**config.mk**
```make
export PLATFORM = asap7
export DESIGN_NAME = dmem_arbiter
export DESIGN_NICKNAME = d
export VERILOG_FILES = /design/src/rtl/dmem_pkg.sv /design/src/rtl/rr_arbiter_2.sv /design/src/rtl/dmem_arbiter.sv
export SDC_FILE = /design/constraint.sdc
export NUM_CORES = 1
export LEC_CHECK = 0
export BUFFER_PORTS_ARGS = -buffer_cell BUFx2_ASAP7_75t_R
export CAP_MARGIN = 20
export CELL_PAD_IN_SITES_DETAIL_PLACEMENT = 1
export CELL_PAD_IN_SITES_GLOBAL_PLACEMENT = 1
export CORE_UTILIZATION = 43
export CORNER = TC
export DETAILED_ROUTE_END_ITERATION = 8
export GPL_ROUTABILITY_DRIVEN = 0
export PLACE_DENSITY_LB_ADDON = 0.1
export SYNTH_ARGS = -nofsm -noshare
export SYNTH_HDL_FRONTEND = slang
export SYNTH_HIERARCHICAL = 1
export SYNTH_MINIMUM_KEEP_SIZE = 0
export SYNTH_SLANG_ARGS = --single-unit
```
**constraint.sdc**
```tcl
# times in ps, capacitances in fF
create_clock -name clk -period 883 [get_ports clk]
set_input_delay 264.9 -clock clk [delete_from_list [all_inputs] [get_ports clk]]
set_output_delay 264.9 -clock clk [all_outputs]
set_load 2 [all_outputs]
```
**src/rtl/dmem_pkg.sv**
```systemverilog
// Shared types and constants for the data-memory arbiter.
// Holds the FSM state enum, the memory-mapped port addresses and the width defaults.
package dmem_pkg;

    typedef enum logic [1:0] {
        IDLE    = 2'd0,
        ADDR    = 2'd1,
        ACCESS  = 2'd2,
        CAPTURE = 2'd3
    } state_t;

    localparam int ADDR_W_DEF = 10;
    localparam int DATA_W_DEF = 8;

    localparam logic [9:0] INPUT_PORT  = 10'h3FE;
    localparam logic [9:0] OUTPUT_PORT = 10'h3FF;

endpackage

```
**src/rtl/rr_arbiter_2.sv**
```systemverilog
// Two-way round-robin arbiter: the requester not served last wins a tie.
// After reset the pointer says B was served last, so A has priority.
module rr_arbiter_2 (
    input  logic       clk,
    input  logic       rst_n,
    input  logic [1:0] req,
    input  logic       update,
    output logic [1:0] grant
);

    logic last_b;

    always_comb begin
        grant = 2'b00;
        if (req[0] && (!req[1] || last_b))
            grant[0] = 1'b1;
        else if (req[1])
            grant[1] = 1'b1;
    end

    // Pointer moves only when the grant is actually taken.
    always_ff @(posedge clk or negedge rst_n) begin
        if (!rst_n)
            last_b <= 1'b1;
        else if (update && (grant != 2'b00))
            last_b <= grant[1];
    end

endmodule

```
**src/rtl/dmem_arbiter.sv**
```systemverilog
// Arbitrates a core (A) and a loader (B) onto a single-ported memory manager.
// Each access walks IDLE -> ADDR -> ACCESS -> CAPTURE; ack pulses in the following cycle.
module dmem_arbiter
    import dmem_pkg::*;
#(
    parameter int ADDR_W = ADDR_W_DEF,
    parameter int DATA_W = DATA_W_DEF
) (
    input  logic              clk,
    input  logic              rst_n,
    input  logic              a_req,
    input  logic              a_we,
    input  logic [ADDR_W-1:0] a_addr,
    input  logic [DATA_W-1:0] a_wdata,
    output logic              a_ack,
    output logic              a_err,
    output logic [DATA_W-1:0] a_rdata,
    input  logic              b_req,
    input  logic              b_we,
    input  logic [ADDR_W-1:0] b_addr,
    input  logic [DATA_W-1:0] b_wdata,
    output logic              b_ack,
    output logic              b_err,
    output logic [DATA_W-1:0] b_rdata,
    output logic              mem_addr_write_en,
    output logic              mem_write_en,
    output logic              mem_read_en,
    output logic [ADDR_W-1:0] mem_addr,
    output logic [DATA_W-1:0] mem_wdata,
    input  logic [DATA_W-1:0] mem_rdata
);

    localparam logic [ADDR_W-1:0] IN_PORT  = ADDR_W'(INPUT_PORT);
    localparam logic [ADDR_W-1:0] OUT_PORT = ADDR_W'(OUTPUT_PORT);

    state_t            state, state_nxt;
    logic [1:0]        elig, grant;
    logic              take;
    logic              owner_b, we_q, guard_q;
    logic              sel_we;
    logic [ADDR_W-1:0] sel_addr;
    logic [DATA_W-1:0] sel_wdata, cap_data;

    // A requester being acked this cycle still holds req; mask it so the other side gets the slot.
    assign elig = {b_req & ~b_ack, a_req & ~a_ack};
    assign take = (state == IDLE) && (grant != 2'b00);

    rr_arbiter_2 u_rr (
        .clk    (clk),
        .rst_n  (rst_n),
        .req    (elig),
        .update (take),
        .grant  (grant)
    );

    assign sel_we    = grant[1] ? b_we    : a_we;
    assign sel_addr  = grant[1] ? b_addr  : a_addr;
    assign sel_wdata = grant[1] ? b_wdata : a_wdata;

    always_ff @(posedge clk or negedge rst_n) begin
        if (!rst_n)
            state <= IDLE;
        else
            state <= state_nxt;
    end

    always_comb begin
        state_nxt = state;
        case (state)
            IDLE:    if (grant != 2'b00) state_nxt = ADDR;
            ADDR:    state_nxt = ACCESS;
            ACCESS:  state_nxt = CAPTURE;
            CAPTURE: state_nxt = IDLE;
            default: state_nxt = IDLE;
        endcase
    end

    always_comb begin
        mem_addr_write_en = 1'b0;
        mem_write_en      = 1'b0;
        mem_read_en       = 1'b0;
        case (state)
            ADDR:   mem_addr_write_en = 1'b1;
            ACCESS: begin
                mem_write_en = we_q & ~guard_q;
                mem_read_en  = ~we_q & ~guard_q;
            end
            default: ;
        endcase
    end

    // Everything about the transaction is captured at grant so later req/addr changes are ignored.
    always_ff @(posedge clk or negedge rst_n) begin
        if (!rst_n) begin
            owner_b   <= 1'b0;
            we_q      <= 1'b0;
            guard_q   <= 1'b0;
            mem_addr  <= '0;
            mem_wdata <= '0;
        end else if (take) begin
            owner_b   <= grant[1];
            we_q      <= sel_we;
            guard_q   <= sel_we ? (sel_addr == IN_PORT) : (sel_addr == OUT_PORT);
            mem_addr  <= sel_addr;
            mem_wdata <= sel_wdata;
        end
    end

    assign cap_data = (we_q || guard_q) ? '0 : mem_rdata;

    always_ff @(posedge clk or negedge rst_n) begin
        if (!rst_n) begin
            a_ack   <= 1'b0;
            a_err   <= 1'b0;
            a_rdata <= '0;
            b_ack   <= 1'b0;
            b_err   <= 1'b0;
            b_rdata <= '0;
        end else begin
            a_ack <= 1'b0;
            a_err <= 1'b0;
            b_ack <= 1'b0;
            b_err <= 1'b0;
            if (state == CAPTURE) begin
                if (owner_b) begin
                    b_ack   <= 1'b1;
                    b_err   <= guard_q;
                    b_rdata <= cap_data;
                end else begin
                    a_ack   <= 1'b1;
                    a_err   <= guard_q;
                    a_rdata <= cap_data;
                end
            end
        end
    end

endmodule

```
* Yosys cells after proc, flatten, opt, wreduce, memory -nomap -nowiden
Index checks and enable logic that the tools add are counted.
** Storage, ports and cells
- Input bits :: 50
- Output and inout bits :: 41
- Register bits :: 44
** Cells by class
- Reductions and logical operators :: 10
- Multiplexer cells :: 21
- Equality and inequality tests :: 6
- Bitwise gates (word level) :: 9
** Operators by type and width (number)
- $eq 10x10->1 const B :: 2
- $mux 1 :: 16
- $mux 8 :: 2
- $mux 10 :: 1
- $pmux 2 s4 :: 1
- $not 1->1 :: 5
- $and 1x1->1 :: 4
- $eq 2x2->1 const B :: 2
- $reduce_and 2->1 :: 2
- $logic_and 1x1->1 :: 3
- $eq 2x1->1 const B :: 1
- $logic_not 2->1 :: 1
- $logic_or 1x1->1 :: 2
- $mux 2 :: 1
- $ne 2x1->1 const B :: 1
- $reduce_bool 2->1 :: 1
- $logic_not 1->1 :: 1

* Depth between registers and ports, before layout
Gate-level depths: netlist of the first run.
- Depth in word-level cells :: 9
- Gate-level depth with buffers :: 10

* By module
Netlist of the first run, hierarchy kept.
** Modules (own cells, without submodules)
- dmem_arbiter :: times used 1, seq. area each 16.300 um2, area an instance 33.301 um2, cells an instance 247
- rr_arbiter_2 :: times used 1, seq. area each 0.379 um2, area an instance 0.977 um2, cells an instance 8

* Least setup slack after synthesis of the first run
OpenSTA, ideal clock, no wires.
- Kind :: input -> register
- Start point :: input a_req
- End point :: register mem_addr[0]
- Required time :: 857.2 ps
- Arrival :: 454.0 ps
- Buffers on the path :: 3
- Setup slack :: 403.2 ps
- Setup time :: 25.8 ps
- Cell stages on the path :: 10
- Cells stage by stage :: AND2x2 > INVx1 > OA21x2 > BUFx6f > INVx4 > BUFx12f > BUFx6f > NAND2x1 > OA211x2 > AOI21x1
** On the way
- Longest elaborated chain between the ends :: 5
** RTL lines
- from (decl) :: RTL line dmem_arbiter.sv:11 : input logic a_req,
- $and 1x1->1 (*) :: RTL line dmem_arbiter.sv:45 : assign elig = {b_req & ~b_ack, a_req & ~a_ack};
- $logic_and 1x1->1 (*) :: RTL line rr_arbiter_2.sv:15 : if (req[0] && (!req[1] || last_b))
- $mux 1 (*) :: RTL line rr_arbiter_2.sv:15
- named net grant[1] :: RTL line dmem_arbiter.sv:37 : logic [1:0] elig, grant;
- $reduce_bool 2->1 :: RTL line dmem_arbiter.sv:46 : assign take = (state == IDLE) && (grant != 2'b00);
- $logic_and 1x1->1 :: RTL line dmem_arbiter.sv:46
- to (signal assigned) :: RTL line dmem_arbiter.sv:104 : mem_addr <= sel_addr;
- to (decl) :: RTL line dmem_arbiter.sv:28 : output logic [ADDR_W-1:0] mem_addr,
The timed path passes the listed nets; every way through them passes the cells marked *.
A chain may end at the register's enable or synchronous reset.

* Worst setup path in the final report of the first run
- Start point :: input a_req
- End point :: register mem_addr[3]
** On the way
- Longest elaborated chain between the ends :: 5
** RTL lines (RTL line)
- $and 1x1->1 (*) :: dmem_arbiter.sv:45
- named net elig[0] :: dmem_arbiter.sv:37
- $logic_and 1x1->1 (*) :: rr_arbiter_2.sv:15
- $mux 1 (*) :: rr_arbiter_2.sv:15
- named net grant[1] :: dmem_arbiter.sv:37
- $reduce_bool 2->1 :: dmem_arbiter.sv:46
- $logic_and 1x1->1 :: dmem_arbiter.sv:46
Marked as above.

==> results.toml, run 1 <==
[route]
first_pass_iters = 3
drtIter0Drc = 37
vias_per_cell = 5.76
wl_m3_um = 350
routed.top_layer = "M5"
routed-wl-m4_um = 69
drc = 0
m2_length_um = 258
dr_total_vias = 2562
postRouteAntennaNets = 0
wl_per_cell_um = 1.62
routed_wl_um = 719

[layout]
post-route-util_pct = 57.2
stdcell_area_um2 = 43.8
num-fill-cells = 608
syn_to_final_growth_pct = 27.6
antenna_cells = 0
drive_above_1_share_pct = 37.5
final_cells = 445
nNetsFinal = 430

[logic_synthesis]
async_flop_share_pct = 100
ys.flop_type = "DFFASRHQNx1"
syn-instance-count = 255
synth.yosys.seq_area_share_pct = 48.7
synth_largest_area_cell = "DFFASRHQNx1"
synth_area_um2 = 34.3
yosysMostFrequentCell = "INVx1"
yosysTopAreaCellShare_pct = 48.7
synth_warnings = 33
ys_top_cells_by_area = "DFFASRHQNx1, INVx1, AOI21x1, OA211x2, AO21x1"
syn_avg_cell_area_um2 = 0.134
yosys-top-cells-count = "INVx1, DFFASRHQNx1, AOI21x1"
synth.distinct_cells = 26
ys_seq_elements = 44

[sta]
fin_crit_sh_pct = 66.9
post-route-min-period_ps = 591
fmax_mhz = 1690
timing.hold.ws_ps = 55.0
clock_skew_ps = 6.48
rsz0062_at_grt = "false"
slew_viol_final = 0
fin_ws_ps = 292
finalHoldViolCount = 0
slew_headroom_pct = 31.1
setup_viol = 0
tns_ps = 0
tightest_slew_ps = 220

[floorplanning]
die-height_um = 10.9
die_w_um = 10.9
initial_core_util_pct = 44.8
fp.coreArea_um2 = 76.5
ioPinCount = 91
dieArea_um2 = 119
rows = 32

[place]
dp_slack_ps = 233
port_buffers = 90
dp.cells = 437
hpwl_um = 569
placed_area_um2 = 43.0

[worst_hold_path]
hp-start = "mem_wdata[1]"
hp-class = "register to register"
min_to = "mem_wdata[1]"
hold_depth = 1

[global_routing]
grt_remaining_overflow = 0
grt_pass1_wl_um = 1180
grt_pass1_vias = 2611
grt_max_degree = 45
grt.total_usage_pct = 7.59

[cts]
post-cts-setup-buffers = 0
cts_root_buffer = "BUFx2"
cts_buffers = 5
clk_path_buf_depth = 2
cts_tree = "built"
cts.repair.resized = 0
clkTransAtPathRegs_ps = 37
clock_latency_ps = 56
ctsHoldBuffers = 0
cts.sinks = 44
h-tree-depth = 2

[setup_path]
critPathLaunch = "a_req"
cp_max_fo = 22
cp.arrival_ps = 625
end_kind = "register"
required_ps = 917
crit_type = "input pin to register"
worst_r2r_endpoint = "mem_addr[3]"
regToRegSetupSlack_ps = 444
ff2ff_path_depth = 7
start_kind = "input pin"
r2r-start = "a_ack"

[status]
status = "finished, final reports clean"

[power]
vdd_drop_max_mv = 1.22
power_mw = 0.285
power_density_nw_per_um2 = 6510
p_leak_nw = 29.1

[flow_run]
max_cap_violations = 0
area by class of cell:
type	count	area, um2	share of cell area [%]
sequential	44	16.7	38.1
multi-input combinational	131	13.1	30.0
timing repair buffer	90	6.56	15.0
inverter	64	2.87	6.56
tie	44	1.92	4.40
tap	64	1.87	4.27
clock buffer	7	0.642	1.47
clock inverter	1	0.0729	0.167
layer usage:
layer  track usage (%)  vias up
M7                   0        -
M6                   0        0
M5                3.38        0
M4                4.05       46
M3                15.4      139
M2                14.4     1374
M1                   -     1003
report_power, final:
group	total [mW]	switching, mW	internal (mW)
combinational	0.141	0.0740	0.0673
clock	0.0310	0.0189	0.0121
sequential	0.113	0.0218	0.0909
how the worst max path moves through the flow:
stage | end | slack, ps | depth (start not counted)
2_1_floorplan | mem_addr[0] | 403 | 10
3_3_place_gp | mem_wdata[6] | 236 | 8
3_5_place_dp | we_q | 233 | 8
4_1_cts | we_q | 292 | 8
5_1_grt | mem_addr[4] | 280 | 8
6_report | mem_addr[3] | 292 | 8
sequential cells by signal, indices dropped and copies added, names as in the netlist, 2 cells and up:
name and cells:
b_rdata 8, state 2, mem_wdata 8, a_rdata 8, mem_addr 10
logic make-up after synthesis:
kind of cell           count (synthesis)  share of synthesized area, %
buffers and inverters                 78                          12.8
AO/OA/AOI/OAI                         65                          20.3
AND/OR/NAND/NOR                       63                          16.6
flip-flops                            44                          48.7
XOR/XNOR                               3                          1.40
other                                  2                         0.255
worst max-delay path, stage by stage:
cell,delay [ps]
BUFx2,13
AND2x2,21
INVx1,14
OA21x2,43
OAI21x1,111
INVx2,73
OA211x2,64
AOI21x1,14
cell usage in the layout (no fill, tap or decap):
cell | synthesis | layout
XOR2x2 | 3 | 3
OR3x1 | 2 | 2
AND2x2 | 15 | 15
NAND2x1 | 19 | 19
BUFx10 | 0 | 1
INVx3 | 0 | 1
AO21x1 | 19 | 19
AND5x1 | 2 | 2
BUFx2 | 7 | 96
AND3x1 | 10 | 10
AO32x1 | 2 | 2
AND4x1 | 4 | 4
OR2x2 | 1 | 1
AND2x4 | 1 | 1
INVx2 | 2 | 2
AOI21x1 | 21 | 21
OAI21x1 | 1 | 1
TIEHIx1 | 2 | 44
NOR2x1 | 9 | 9
INVx1 | 61 | 61
INVx4 | 1 | 1
OA211x2 | 18 | 18
OA21x2 | 4 | 4
DFFASRHQNx1 | 44 | 44
Note: power is estimated with default switching activity, not from simulation.
==> run 2: changes to the inputs <==
- ABC_AREA: unset -> 1
- CORE_UTILIZATION: 43 -> 40
- clock period: 883 -> 610 ps (I/O delays scaled with it)
==> run 2 against run 1 <==
- power rose by 52%
- synthesized cell count did not move
- sequential share of layout area fell by 0.70 points
- combinational power rose by 65%
- largest power group unchanged
- global-route usage fell by 0.39 points
- synthesized area rose by 1.6%
==> results.toml, run 2 <==
[layout]
seq_area_um2 = 16.7
largest_register = "mem_addr"
final_cell_mix = "BUFx2, INVx1, DFFASRHQNx1, TIEHIx1"
drive_above_1_share_pct = 42.7
syn_to_final_growth_pct = 28.0
multiInputGateArea_um2 = 13.7
largest_register_ffs = 10
nNetsFinal = 433
final_common_cell = "BUFx2"
num-fill-cells = 664
stdcell_area_um2 = 44.6
final_cells = 452
antenna_cells = 0

[setup_path]
start_kind = "register"
required_ps = 427
crit_type = "register to primary output"
end_kind = "primary output"
cp_max_fo = 17
cp.arrival_ps = 241

[route]
dr_total_vias = 2550
vias_per_cell = 5.64
drtIter0Drc = 24
postRouteAntennaNets = 0
routed_wl_um = 725
first_pass_iters = 3
drc = 0
wl_per_cell_um = 1.60

[floorplanning]
die_w_um = 11.3
ioPinCount = 91
rows = 34
fp.coreArea_um2 = 85.3
dieArea_um2 = 128
die-height_um = 11.3
initial_core_util_pct = 40.9

[logic_synthesis]
synth_warnings = 33
yosysTopAreaCellShare_pct = 47.9
yosysMostFrequentCell = "INVx1"
synth_area_um2 = 34.8
syn_avg_cell_area_um2 = 0.137
yosys-top-cells-count = "INVx1, DFFASRHQNx1, AND2x2, AO21x2, NAND2x1"
synth.yosys.seq_area_share_pct = 47.9
ys_top_cells_by_area = "DFFASRHQNx1, AO21x2, AND2x2, INVx1, NAND2x1"
async_flop_share_pct = 100
synth.distinct_cells = 29
syn-instance-count = 255
ys.flop_type = "DFFASRHQNx1"
synth_largest_area_cell = "DFFASRHQNx1"
ys_seq_elements = 44

[sta]
setup_viol = 0
post-route-min-period_ps = 424
fin_crit_sh_pct = 69.5
tightest_slew_ps = 202
fin_ws_ps = 186
tns_ps = 0
fmax_mhz = 2360
clock_skew_ps = 5.94
rsz0062_at_grt = "false"
finalHoldViolCount = 0
slew_viol_final = 0
slew_headroom_pct = 36.9

[cts]
cts.sinks = 44
cts_root_buffer = "BUFx2"
clkTransAtPathRegs_ps = 38
cts.repair.resized = 0
post-cts-setup-buffers = 0
clock_latency_ps = 55
ctsHoldBuffers = 0
cts_tree = "built"
cts_buffers = 5
h-tree-depth = 2
clk_path_buf_depth = 2

[flow_run]
max_cap_violations = 0

[place]
dp.cells = 444
hpwl_um = 569
port_buffers = 90
dp_slack_ps = 172
placed_area_um2 = 43.6

[worst_hold_path]
hp-class = "register to register"

[status]
status = "finished, final reports clean"

[global_routing]
grt_max_degree = 45
grt_pass1_wl_um = 1160
grt.total_usage_pct = 7.20
grt_pass1_vias = 2638
grt_remaining_overflow = 0

[power]
vdd_drop_max_mv = 1.97
power_mw = 0.434
power_density_nw_per_um2 = 9730
p_leak_nw = 29.9
[run 2: cell types whose count changed in the layout (fill, tap and decap cells not counted), moves of 3 or more]
cell | previous run | this run
AO21x2 | 0 | 27
OAI21x1 | 1 | 11
AOI21x1 | 21 | 3
AND3x1 | 10 | 18
AND2x2 | 15 | 27
OA211x2 | 18 | 0
INVx2 | 2 | 5
INVx1 | 61 | 49
OA21x2 | 4 | 1
AND4x1 | 4 | 1
[run 2: logic make-up after synthesis]
logic type	share of synthesized area [%]
AO/OA/AOI/OAI	18.0
XOR/XNOR	0.963
buffers and inverters	12.4
flip-flops	47.9
other	0.251
AND/OR/NAND/NOR	20.5
[run 2: worst paths after layout]
check	from	end	slack, ps	cells after the start
setup / recovery	guard_q	mem_read_en	186	3
hold reg to reg	mem_addr[1]	mem_addr[1]	56	1
min in group asynchronous	rst_n	a_rdata[6]	156	1
hold / removal	mem_addr[1]	mem_addr[1]	56	1
max in group asynchronous	rst_n	u_rr/last_b	365	1
setup reg to reg	a_ack	guard_q	306	9
[run 2: layer usage]
metal	wire length, um	vias up	global-route usage (%)	part of all wire [%]
M7	0	-	0	0
M6	0	0	0	0
M5	44	0	2.96	6.1
M4	88	49	4.08	12
M3	326	144	13.7	45
M2	266	1366	14.9	37
M1	-	991	-	-
[run 2: cell type report]
type | instances | area share [%]
Sequential cell | 44 | 37.4
Multi-Input combinational cell | 141 | 30.8
Timing Repair Buffer | 91 | 14.9
Inverter | 56 | 5.95
Tap cell | 68 | 4.45
Tie cell | 44 | 4.32
Clock buffer | 8 | 2.13
[run 2: critical path: stages (launching register included)]
cell	delay [ps]
DFFASRHQNx1	76
AND2x2	49
AND3x1	37
BUFx2	23
[run 2: through the flow]
stage | util [%] | hold slack [ps]
global route | 52.3 | 58.1
detailed placement | 51.2 | 57.1
CTS | 52.3 | 55.4
finish | 52.3 | 55.8
floorplan | - | 54.8
global placement | 51.2 | 57.4
[run 2: power by group]
part           total, mW  switching, mW  internal [mW]
Combinational      0.232          0.121          0.111
Sequential         0.148         0.0189          0.129
Clock             0.0542         0.0266         0.0275
Total              0.434          0.166          0.267
==> run 3: changes to the inputs <==
- ABC_AREA: 1 -> 0
- CORE_UTILIZATION: 40 -> 36
- clock period: 610 -> 340 ps (I/O delays scaled with it)
==> run 3 against run 2 <==
- power rose by 76%
- count of clock-buffer cells in the layout shrank 1
- wire length increased by 5.0%
- worst hold slack worse by 0.83 ps
- critical path depth unchanged
- global-route usage is 0.27 points lower
- register-to-register slack worse by 250 ps
- core utilization decreased by 3.1 points
- combinational power rose by 71%
- largest cell class unchanged
==> results.toml, run 3 (synthesized netlist as in run 1, its figures left out) <==
[power]
p_leak_nw = 31.0
power_mw = 0.765
power_density_nw_per_um2 = 16900
vdd_drop_max_mv = 3.36

[floorplanning]
initial_core_util_pct = 37.3
rows = 35
ioPinCount = 91
die_w_um = 11.8
dieArea_um2 = 138
die-height_um = 11.8
fp.coreArea_um2 = 91.9

[layout]
nNetsFinal = 442
num-fill-cells = 683
final_common_cell = "BUFx2"
drive_above_1_share_pct = 39.4
antenna_cells = 0
final_cell_mix = "BUFx2, INVx1, DFFASRHQNx1, TIEHIx1, AOI21x1"
final_cells = 463
largest_register = "mem_addr"
syn_to_final_growth_pct = 31.9
largest_register_ffs = 10

[cts]
cts.repair.resized = 0
cts_tree = "built"
cts_buffers = 5
ctsHoldBuffers = 0
clk_path_buf_depth = 2
cts_root_buffer = "BUFx2"
h-tree-depth = 2
clkTransAtPathRegs_ps = 42
clock_latency_ps = 55
cts.sinks = 44

[global_routing]
grt_max_degree = 29
grt_pass1_vias = 2770
grt.total_usage_pct = 6.93
grt_pass1_wl_um = 1240
grt_remaining_overflow = 0

[sta]
post-route-min-period_ps = 322
finalHoldViolCount = 0
slew_headroom_pct = 58.5
setup_viol = 0
fin_crit_sh_pct = 94.7
rsz0062_at_grt = "false"
fmax_mhz = 3110
tns_ps = 0
clock_skew_ps = 5.98
tightest_slew_ps = 133
slew_viol_final = 0
timing.hold.ws_ps = 55.0

[route]
dr_total_vias = 2615
postRouteAntennaNets = 0
drtIter0Drc = 60
first_pass_iters = 3
vias_per_cell = 5.65
routed_wl_um = 761
wl_per_cell_um = 1.64
drc = 0

[setup_path]
r2r-start = "a_ack"
cpPeakStageDelay_ps = 78
required_ps = 238
worst_r2r_endpoint = "mem_addr[8]"
regToRegSetupSlack_ps = 56
ff2ff_path_depth = 7
cp.arrival_ps = 220
cp_max_fo = 4
cp_slowest_cell = "DFFASRHQNx1"
end_kind = "primary output"
path_cells = "INVx1 > AND4x1 > BUFx2"
crit_type = "register to primary output"
start_kind = "register"

[place]
dp.cells = 453
port_buffers = 90
hpwl_um = 611

[worst_hold_path]
hold_depth = 1
min_to = "mem_wdata[3]"
hp-start = "mem_wdata[3]"
hp-class = "register to register"

[status]
status = "finished, final reports clean"

[flow_run]
max_cap_violations = 0
-- run 3: cell types whose count changed in the layout (fill, tap and decap cells not counted), moves of 8 or more --
cell,previous run,this run
INVx1,49,61
OAI21x1,11,1
AOI21x1,3,21
AND3x1,18,10
AND2x2,27,15
OA211x2,0,18
AO21x2,27,0
-- run 3: cell type report --
class / instances / area (um2) / area share (%)
sequential: 44 / 16.7 / 36.9
multi-input combinational: 131 / 13.1 / 29.1
timing repair buffer: 102 / 7.84 / 17.3
inverter: 64 / 2.87 / 6.35
tap: 70 / 2.04 / 4.51
tie: 44 / 1.92 / 4.26
clock buffer: 7 / 0.642 / 1.42
clock inverter: 1 / 0.0729 / 0.161
-- run 3: through the flow --
| stage | instance area, um2 | util, % | worst slack, ps |
|---|---|---|---|
| after detailed placement | 44.3 | 48.3 | 0.299 |
| after global routing | 45.2 | 49.2 | 9.46 |
| after global placement | 44.3 | 48.3 | 1.85 |
| after floorplan | 36.1 | - | 23.1 |
| final | 45.2 | 49.2 | 18.1 |
| after CTS | 45.0 | 49.0 | 5.16 |
-- run 3: power by group --
group	switching (mW)	leakage, nW	internal (mW)	total [mW]
Clock	0.0495	0.793	0.0314	0.0809
Combinational	0.204	22.8	0.193	0.397
Sequential	0.0503	7.48	0.236	0.286
-- run 3: metal layers --
layer | up-vias | wire [um] | GRT usage, % | share of wire [%]
M7 | - | 0 | 0 | 0
M6 | 0 | 0 | 0 | 0
M5 | 0 | 46 | 2.72 | 6.0
M4 | 47 | 80 | 3.74 | 11
M3 | 136 | 363 | 13.9 | 48
M2 | 1405 | 270 | 13.8 | 35
M1 | 1027 | - | - | -
-- run 3: worst max path at each step --
stage             start            to  slack, ps  depth (start not counted)
2_1_floorplan     a_req   mem_addr[0]         23                         10
5_1_grt        state[1]  mem_write_en          9                          3
4_1_cts        state[1]  mem_write_en          5                          3
3_5_place_dp      a_req          we_q        0.3                          8
3_3_place_gp      a_req          we_q          2                          8
6_report       state[1]   mem_read_en         18                          3
-- run 3: timing repair --
item,4_1_cts,5_1_grt
setup buffers,0,2
hold endpoints to repair,0,0
setup endpoints to repair,0,2
-- run 3: worst max-delay path, delay by kind of cell (launching register included) --
family | cells | cell delay, ps
simple gates | 1 | 35
buf+inv | 2 | 51
flops | 1 | 78
